--- src/rtl/dmem_access_ctrl.sv ---
// dmem_access_ctrl
// MEM-stage data-memory sequencer. Presents one registered req/ack access per
// load/store, freezes the pipeline with mem_stall while the access is open,
// aborts accesses that exceed TIMEOUT busy cycles, and keeps a saturating
// count of stalled cycles.
module dmem_access_ctrl #(
    parameter int ADDR_W  = 32,
    parameter int DATA_W  = 32,
    parameter int TIMEOUT = 255,
    parameter int TO_W    = 8,
    parameter int PERF_W  = 16
) (
    input  logic              clk,
    input  logic              rst_n,
    input  logic              mem_read,
    input  logic              mem_write,
    input  logic [ADDR_W-1:0] addr,
    input  logic [DATA_W-1:0] wdata,
    input  logic              dm_ack,
    input  logic [DATA_W-1:0] dm_rdata,
    output logic              dm_req,
    output logic              dm_we,
    output logic [ADDR_W-1:0] dm_addr,
    output logic [DATA_W-1:0] dm_wdata,
    output logic              mem_stall,
    output logic [DATA_W-1:0] rdata_out,
    output logic              timeout_err,
    output logic [PERF_W-1:0] stall_cnt
);

    localparam logic [1:0] ST_IDLE = 2'd0;
    localparam logic [1:0] ST_BUSY = 2'd1;
    localparam logic [1:0] ST_DONE = 2'd2;

    // Last busy-cycle index before the access is abandoned.
    localparam logic [TO_W-1:0] TO_LAST = TO_W'(TIMEOUT - 1);

    logic [1:0]      state;
    logic [TO_W-1:0] to_cnt;
    logic            access;

    assign access = mem_read | mem_write;

    // Stall the pipeline from the cycle the access appears until the ack (or abort); held low in reset.
    always_comb begin
        mem_stall = rst_n && (((state == ST_IDLE) && access) || (state == ST_BUSY));
    end

    // Access sequencer: latch the request, wait for ack or timeout, then release for one cycle.
    always_ff @(posedge clk or negedge rst_n) begin
        if (!rst_n) begin
            state       <= ST_IDLE;
            dm_req      <= 1'b0;
            dm_we       <= 1'b0;
            dm_addr     <= '0;
            dm_wdata    <= '0;
            rdata_out   <= '0;
            timeout_err <= 1'b0;
            to_cnt      <= '0;
        end else begin
            case (state)
                ST_IDLE: begin
                    if (access) begin
                        dm_addr  <= addr;
                        dm_wdata <= wdata;
                        dm_we    <= mem_write;
                        dm_req   <= 1'b1;
                        to_cnt   <= '0;
                        state    <= ST_BUSY;
                    end
                end
                ST_BUSY: begin
                    if (dm_ack) begin
                        if (!dm_we) begin
                            rdata_out <= dm_rdata;
                        end
                        dm_req <= 1'b0;
                        state  <= ST_DONE;
                    end else if (to_cnt == TO_LAST) begin
                        dm_req      <= 1'b0;
                        timeout_err <= 1'b1;
                        if (!dm_we) begin
                            rdata_out <= '1;
                        end
                        state <= ST_DONE;
                    end else begin
                        to_cnt <= to_cnt + 1'b1;
                    end
                end
                ST_DONE: begin
                    state <= ST_IDLE;
                end
                default: begin
                    state <= ST_IDLE;
                end
            endcase
        end
    end

    // Performance counter of stalled cycles, pinned at all-ones once full.
    always_ff @(posedge clk or negedge rst_n) begin
        if (!rst_n) begin
            stall_cnt <= '0;
        end else if (mem_stall && (stall_cnt != '1)) begin
            stall_cnt <= stall_cnt + 1'b1;
        end
    end

endmodule

--- config.mk ---
export PLATFORM = asap7
export DESIGN_NAME = dmem_access_ctrl
export DESIGN_NICKNAME = d
export VERILOG_FILES = /design/src/rtl/dmem_access_ctrl.sv
export SDC_FILE = /design/constraint.sdc
export NUM_CORES = 1
export LEC_CHECK = 0
export ABC_AREA = 1
export BUFFER_PORTS_ARGS = -buffer_cell BUFx4_ASAP7_75t_R
export CORE_MARGIN = 1
export CORE_UTILIZATION = 53
export CORNER = BC
export DETAILED_ROUTE_END_ITERATION = 10
export PLACE_DENSITY = 0.79
export SKIP_LAST_GASP = 1
export SYNTH_ARGS = -nofsm -noshare
export SYNTH_HDL_FRONTEND = slang
export SYNTH_SLANG_ARGS = --single-unit
--- constraint.sdc ---
# times in ps, capacitances in fF
create_clock -name clk -period 295 [get_ports clk]
set_clock_uncertainty 20 [all_clocks]
set_input_delay 14.75 -clock clk [delete_from_list [all_inputs] [get_ports clk]]
set_output_delay 14.75 -clock clk [all_outputs]
set_load 1 [all_outputs]
==> results of run 1 <==
==> cells in the mapped netlist, types with 2 or more instances <==
library cell | number | area share
AND2x2 | 6 | 0.0059
AND3x1 | 5 | 0.0049
AND4x1 | 33 | 0.038
AO21x1 | 70 | 0.069
AOI21x1 | 43 | 0.056
BUFx2 | 27 | 0.022
DFFASRHQNx1 | 125 | 0.53
INVx1 | 159 | 0.078
NAND2x1 | 29 | 0.029
NAND2x2 | 5 | 0.0082
NAND3x1 | 3 | 0.0054
NOR2x1 | 91 | 0.089
NOR2x2 | 2 | 0.0033
OAI21x1 | 19 | 0.025
OR2x2 | 2 | 0.0020
XOR2x2 | 12 | 0.022
==> final timing paths <==
kind / from / end / slack (ps) / depth (start not counted)
worst max register to register: state[1]$_DFFE_PN0P_ / dm_addr[5]$_DFFE_PN0P_ / -58 / 6
worst min register to register: to_cnt[3]$_DFFE_PN0P_ / to_cnt[3]$_DFFE_PN0P_ / 24 / 1
max in group asynchronous: rst_n / rdata_out[2]$_DFFE_PN0P_ / 192 / 6
min in group clk: wdata[7] / dm_wdata[7]$_DFFE_PN0P_ / -0.6 / 6
worst min-delay path: rst_n / rdata_out[31]$_DFFE_PN0P_ / -2 / 5
worst max-delay path: state[1]$_DFFE_PN0P_ / dm_addr[5]$_DFFE_PN0P_ / -58 / 6
==> metal layers <==
metal | routed length (µm) | track usage
M7 | 0 | 0
M6 | 0 | 0
M5 | 174 | 0.0385
M4 | 561 | 0.0571
M3 | 1920 | 0.272
M2 | 952 | 0.274
==> state kept, by name (all words and copies together) (netlist names) <==
signal and cells:
dm_addr 32, state 2, rdata_out 32, timeout_err 1, dm_wdata 32, to_cnt 8
stall_cnt 16, dm_we 1, dm_req 1
==> layout make-up <==
cell class,instances,share of cell area
timing repair buffer,689,0.363
sequential,125,0.303
multi-input combinational,322,0.205
inverter,160,0.0454
tie,125,0.0349
clock buffer,19,0.0245
tap,94,0.0175
clock inverter,13,0.00690
==> report_power, final <==
group	internal [mW]	switching, mW
Sequential	1.03	0.282
Combinational	1.21	0.928
Clock	0.390	0.305
Total	2.63	1.51
==> timing repair <==
item | CTS | global route
endpoints found under the hold margin | 234 | 227
hold buffers | 221 | 246
endpoints found under the setup margin | 0 | 0
setup buffers | 0 | 0
==> per-stage QoR <==
| step | hold slack [ps] | utilization | power, mW | instances | cell area, µm² |
|---|---|---|---|---|---|
| 2_1_floorplan | -22.2 | - | 2.18 | 761 | 94.4 |
| 3_3_place_gp | 15.1 | 0.717 | 2.78 | 1048 | 117 |
| 3_5_place_dp | 15.2 | 0.717 | 2.81 | 1048 | 117 |
| 4_1_cts | -29.8 | 0.846 | 3.75 | 1301 | 139 |
| 5_1_grt | -2.32 | 0.955 | 4.18 | 1547 | 156 |
| 6_report | -1.75 | 0.955 | 4.14 | 1547 | 156 |
==> critical path, stage by stage (launching register included) <==
cell	delay, ps
DFFASRHQNx1	54
NAND2x1	22
NOR2x2	13
BUFx6f	23
NOR2x1	35
AO21x1	20
BUFx2	16
==> cell families after synthesis <==
logic type                synth area share
buffers and inverters                0.107
and+or+nand+nor                      0.186
AOI/OAI and AO/OA                    0.151
xor gates and xnor gates            0.0234
DFF                                  0.533
other                             0.000492
==> results.cfg, run 1 <==
[synthesis]
synth-async-reset-ratio = 1.00
synth_ff_type = DFFASRHQNx1
postSynthAreaPerCell_um2 = 0.140
yosysSeqAreaShare = 0.533
synth-seq-cells = 125
yosys_warnings = 1
syn_inst = 637
synthDistinctLibCells = 22
synth_area_um2 = 89.0

[cells_and_area]
drive_above_1_share = 0.518
area_delta_synth_final_pct = 75.9
multiInputGateArea_um2 = 32.1
final_common_cell = BUFx2
diodes = 0
nFillCells = 325
layout.area.seq_um2 = 47.4
final_cell_mix = BUFx2 (467), BUFx4 (217), INVx1 (159), DFFASRHQNx1 (125), TIEHIx1 (125)
nets = 1541

[floorplanning]
die-area_um2 = 224
core_area_um2 = 164
fp.dieW_um = 15.0
initial_core_util = 0.543
placementRows = 47
die_height_um = 15.0
ios = 217

[sta]
rsz0062_at_grt = no
final_max_slew_viol_count = 97
setup_viol = 52
whs_ps = -1.75
hold_viol = 2
period_needed_ps = 353
final.setup.worst_slack_ps = -58.4
max_freq_mhz = 2830
tightest_slew_ps = 447
relSlewSlack = -0.397
setup_tns_ps = -2266
period_share = 1.20

[clock_tree]
root_buffer = BUFx4
cts_max_path_buffers = 2
cts_tree = built
cts_sinks = 125
cts_resized = 0
clock_latency_ps = 62
clk_pin_slew_ps = 11
cts-buffers-inserted = 17
htreeDepth = 4

[pwr]
powerDensity_nw_per_um2 = 26500
vdd_drop_max_mv = 10.7
p_leak_nw = 82.2

[routing]
wirelength_um = 3610
firstDrtPassIters = 4
vias = 10089
drtIter0Drc = 316
wire_per_inst_um = 2.33
ant_nets = 0
via_per_inst = 6.52
drc = 0

[setup_path]
worstSetupPathType = flop to flop
cp.arrival_ps = 381
cp_max_fo = 132
start_kind = flop
end_kind = flop
worstPathRequired_ps = 322

[place]
hpwl_um = 1400
io_buffers = 216
place_congestion = 0.571
dp_slack_ps = 40.4

[run]
maxCapViolations = 0

[global_route]
grt_pass1_wl_um = 3820
track_usage = 0.131
grt_max_degree = 133
grt_pass1_vias = 7609
gr-total-overflow = 0

[run_status]
status = finished, violations left
violations = negative hold slack, max-slew violations, negative setup slack

[worst_hold_path]
min_path_type = input port to async pin
Note: power is estimated with default switching activity, not from simulation.
==> run 2: changes to the inputs <==
--- a/config.mk
+++ b/config.mk
@@ -6,7 +6,7 @@
 export NUM_CORES = 1
 export LEC_CHECK = 0
 export ABC_AREA = 1
-export BUFFER_PORTS_ARGS = -buffer_cell BUFx4_ASAP7_75t_R
+export BUFFER_PORTS_ARGS = -buffer_cell BUFx2_ASAP7_75t_R
 export CORE_MARGIN = 1
 export CORE_UTILIZATION = 53
 export CORNER = BC
==> results.cfg, run 2 (synthesis results as in run 1) <==
[cells_and_area]
nFillCells = 479
diodes = 0
area_delta_synth_final_pct = 67.7
nets = 1519
largestRegisters = dm_addr x32, dm_wdata x32, rdata_out x32
multiInputGateArea_um2 = 32.1
drive_above_1_share = 0.510
final_cell_mix = BUFx2 (659), INVx1 (159), DFFASRHQNx1 (125), TIEHIx1 (125), NOR2x1 (90)
design_area_um2 = 149
layout.area.seq_um2 = 47.4
final_common_cell = BUFx2
fin_cells = 1525

[routing]
m3_length_um = 1550
m2_length_um = 891
firstDrtPassIters = 4
ant_nets = 0
m4WireLength_um = 480
via_per_inst = 6.16
drtIter0Drc = 329
drc = 0
vias = 9400
wire_per_inst_um = 2.02
wirelength_um = 3080

[setup_path]
crit_buf_inv = 1
end_kind = flop
worstPathRequired_ps = 329
r2r_start = stall_cnt[0]$_DFFE_PN0P_
slowest_stage = DFFASRHQNx1
start_kind = flop
r2r-end = stall_cnt[9]$_DFFE_PN0P_
crit_start = stall_cnt[0]$_DFFE_PN0P_
reg2reg_depth = 8
rrSetupSlack_ps = 43
slowest_delay_ps = 56
cp.arrival_ps = 286
crit_chain = NOR2x2 -> NAND2x2 -> NOR2x2 -> NAND2x2 -> OAI21x1 -> BUFx3 -> NAND2x1 -> OAI21x1
worstSetupPathType = flop to flop
cp_max_fo = 12
path_delay_family = simple AND/OR/NAND/NOR gates

[floorplanning]
die-area_um2 = 224
placementRows = 47
die_height_um = 15.0
core_area_um2 = 164
fp.dieW_um = 15.0
initial_core_util = 0.543
ios = 217

[clock_tree]
cts_max_path_buffers = 2
cts_tree = built
clk_pin_slew_ps = 11
cts-buffers-inserted = 17
clock_latency_ps = 63
root_buffer = BUFx4
cts_sinks = 125
postCtsSetupBuffers = 0
htreeDepth = 4
cts_resized = 0

[pwr]
p_leak_nw = 73.6
vdd_drop_max_mv = 8.43
powerDensity_nw_per_um2 = 25500

[global_route]
gr-total-overflow = 0
track_usage = 0.124
grt_use_m3 = 0.247
grt_max_degree = 126
use_m4 = 0.0631
busiest_layer = M2
grt_pass1_wl_um = 3610
grt_use_m2 = 0.266
grt_pass1_vias = 7415

[sta]
period_share = 0.854
whs_ps = -9.84
relSlewSlack = 0.218
setup_tns_ps = 0
hold_viol = 21
tightest_slew_ps = 250
max_freq_mhz = 3970
period_needed_ps = 252
setup_viol = 0
final_max_slew_viol_count = 0
rsz0062_at_grt = no

[worst_hold_path]
min_path_type = input port to async pin

[place]
dp_cells = 1050
dpl_cell_area_um2 = 111
place_congestion = 0.569
io_buffers = 216
hpwl_um = 1310

[run]
maxCapViolations = 0

[run_status]
violations = negative hold slack
status = finished, violations left
==> run 2: through the flow <==
step | hold slack (ps) | util | setup slack, ps | total power [mW]
finish | -9.84 | 0.911 | 43.2 | 3.81
floorplan | -22.2 | - | 79.5 | 2.18
global placement | 9.44 | 0.680 | 52.2 | 2.58
global route | -6.38 | 0.911 | 36.3 | 3.89
CTS | -35.1 | 0.812 | 46.9 | 3.60
detailed placement | 9.56 | 0.680 | 50.1 | 2.60
==> run 2: routing by layer <==
metal	vias up	part of all wire
M1	3376	-
M2	4800	0.29
M3	1046	0.50
M4	176	0.16
M5	2	0.052
M6	0	0
M7	-	0
==> run 2: worst max path at each step <==
stage	to	cells after the start	slack, ps
2_1_floorplan	stall_cnt[10]$_DFFE_PN0P_	8	79
3_3_place_gp	stall_cnt[8]$_DFFE_PN0P_	8	52
3_5_place_dp	stall_cnt[2]$_DFFE_PN0P_	8	50
4_1_cts	stall_cnt[9]$_DFFE_PN0P_	8	47
5_1_grt	stall_cnt[9]$_DFFE_PN0P_	8	36
6_report	stall_cnt[9]$_DFFE_PN0P_	8	43
==> run 2: tightest hold or removal path, delay by kind of cell <==
kind / cells / cell delay [ps]
buf+inv: 5 / 75
==> run 2: repair_timing <==
action | 4_1_cts | 5_1_grt
hold buffers | 220 | 223
hold endpoints to repair | 241 | 228
endpoints found under the setup margin | 0 | 0
==> run 2: layout make-up <==
class,instances,share of cell area
timing repair buffer,667,0.328
sequential,125,0.318
multi-input combinational,322,0.215
inverter,160,0.0476
tie,125,0.0366
clock buffer,25,0.0332
tap,94,0.0184
clock inverter,7,0.00371
==> run 2: where the power goes <==
part / switching [mW] / internal [mW]
clock network: 0.278 / 0.480
registers: 0.272 / 1.03
logic: 0.858 / 0.892
total: 1.41 / 2.40
==> run 3: changes to the inputs <==
--- a/config.mk
+++ b/config.mk
@@ -11,7 +11,7 @@
 export CORE_UTILIZATION = 53
 export CORNER = BC
 export DETAILED_ROUTE_END_ITERATION = 10
-export PLACE_DENSITY = 0.79
+export PLACE_DENSITY = 0.83
 export SKIP_LAST_GASP = 1
 export SYNTH_ARGS = -nofsm -noshare
 export SYNTH_HDL_FRONTEND = slang
==> results.cfg, run 3 (synthesis results as in run 1) <==
[run]
maxCapViolations = 0

[sta]
period_needed_ps = 258
final_max_slew_viol_count = 0
hold_viol = 7
setup_viol = 0
period_share = 0.874
rsz0062_at_grt = no
relSlewSlack = 0.0837
tightest_slew_ps = 293
max_freq_mhz = 3880
whs_ps = -15.2
setup_tns_ps = 0

[routing]
drc = 0
wirelength_um = 3140
via_per_inst = 6.21
drtIter0Drc = 298
wire_per_inst_um = 2.04
vias = 9545
firstDrtPassIters = 4
ant_nets = 0

[run_status]
status = finished, violations left
violations = negative hold slack

[setup_path]
crit_buf_inv = 2
worstPathRequired_ps = 322
end_kind = flop
crit_chain = NAND2x1 -> NOR2x2 -> BUFx24 -> NOR2x1 -> AO21x1 -> BUFx2
slowest_stage = DFFASRHQNx1
cp_max_fo = 132
worstSetupPathType = flop to flop
path_delay_family = simple AND/OR/NAND/NOR gates
cp.arrival_ps = 285
start_kind = flop
slowest_delay_ps = 54

[pwr]
p_leak_nw = 74.8
vdd_drop_max_mv = 10.9
powerDensity_nw_per_um2 = 25500

[floorplanning]
die-area_um2 = 224
initial_core_util = 0.543
ios = 217
die_height_um = 15.0
placementRows = 47
core_area_um2 = 164
fp.dieW_um = 15.0

[place]
place_congestion = 0.559
hpwl_um = 1310
io_buffers = 216

[cells_and_area]
diodes = 0
nets = 1532
area_delta_synth_final_pct = 69.1
final_common_cell = BUFx2
final_cell_mix = BUFx2 (674), INVx1 (159), DFFASRHQNx1 (125), TIEHIx1 (125), NOR2x1 (90)
drive_above_1_share = 0.515
largestRegisters = dm_addr x32, dm_wdata x32, rdata_out x32

[global_route]
grt_max_degree = 133
grt_pass1_vias = 7661
gr-total-overflow = 0
grt_pass1_wl_um = 3600
track_usage = 0.123

[worst_hold_path]
min_path_type = input port to async pin

[clock_tree]
cts-buffers-inserted = 17
cts_resized = 0
clock_latency_ps = 61
cts_sinks = 125
htreeDepth = 4
cts_tree = built
clk_pin_slew_ps = 11
root_buffer = BUFx4
cts_max_path_buffers = 2
[run 3: changes by cell type in the layout (fill, tap and decap cells not counted)]
cell    previous run  this run
BUFx2            659       674
BUFx3              7         5
BUFx24             0         1
BUFx6f             2         1
[run 3: final cells by class]
class                           count  area, µm²
Sequential cell                   125       47.4
Inverter                          160       7.10
Multi-Input combinational cell    322       32.1
Clock buffer                       25       4.96
Tie cell                          125       5.47
Tap cell                           94       2.74
Timing Repair Buffer              680       50.1
Clock inverter                      7      0.554
Fill cell                         447       13.4
[run 3: worst paths after layout]
path                                                 from                         to  slack (ps)  cells after the start
worst max-delay path                 state[1]$_DFFE_PN0P_    dm_addr[22]$_DFFE_PN0P_          37                      6
worst min-delay path                                rst_n  rdata_out[10]$_DFFE_PN0P_         -15                      5
worst max register to register       state[1]$_DFFE_PN0P_    dm_addr[22]$_DFFE_PN0P_          37                      6
worst min register to register  rdata_out[10]$_DFFE_PN0P_  rdata_out[10]$_DFFE_PN0P_          20                      1
max in group asynchronous                           rst_n    dm_wdata[2]$_DFFE_PN0P_         180                      5
min in group clk                                mem_write         dm_req$_DFFE_PN0P_           2                      7
[run 3: per-layer routing]
metal	track usage	vias up	wire length (µm)
M7	0	-	0
M4	0.0550	170	530
M3	0.249	1095	1610
M5	0.0414	2	145
M2	0.260	4876	851
M6	0	0	0
M1	-	3402	-
[run 3: repair_timing]
item / in CTS / in global routing
setup endpoints to repair: 0 / 0
setup buffers: 0 / 0
hold endpoints to repair: 234 / 224
hold buffers: 220 / 238
[run 3: report_power, final]
group | leakage [nW] | internal [mW] | total, mW | switching, mW
registers | 14.6 | 1.03 | 1.30 | 0.270
logic | 55.1 | 0.915 | 1.79 | 0.871
clock network | 5.09 | 0.479 | 0.758 | 0.279
[run 3: tightest hold or removal path: cells and delay by family]
| family | cells | cell delay [ps] |
|---|---|---|
| buffers and inverters | 5 | 66 |
[run 3: through the flow]
stage / instance area (µm²) / utilization / std cells / setup slack (ps) / total power [mW]
final: 150 / 0.918 / 1538 / 37.1 / 3.84
after global routing: 150 / 0.918 / 1538 / 20.9 / 3.94
after CTS: 133 / 0.812 / 1300 / 42.0 / 3.61
after detailed placement: 111 / 0.681 / 1048 / 42.9 / 2.61
after global placement: 111 / 0.681 / 1048 / 47.2 / 2.59
after floorplan: 94.4 / - / 761 / 79.5 / 2.18
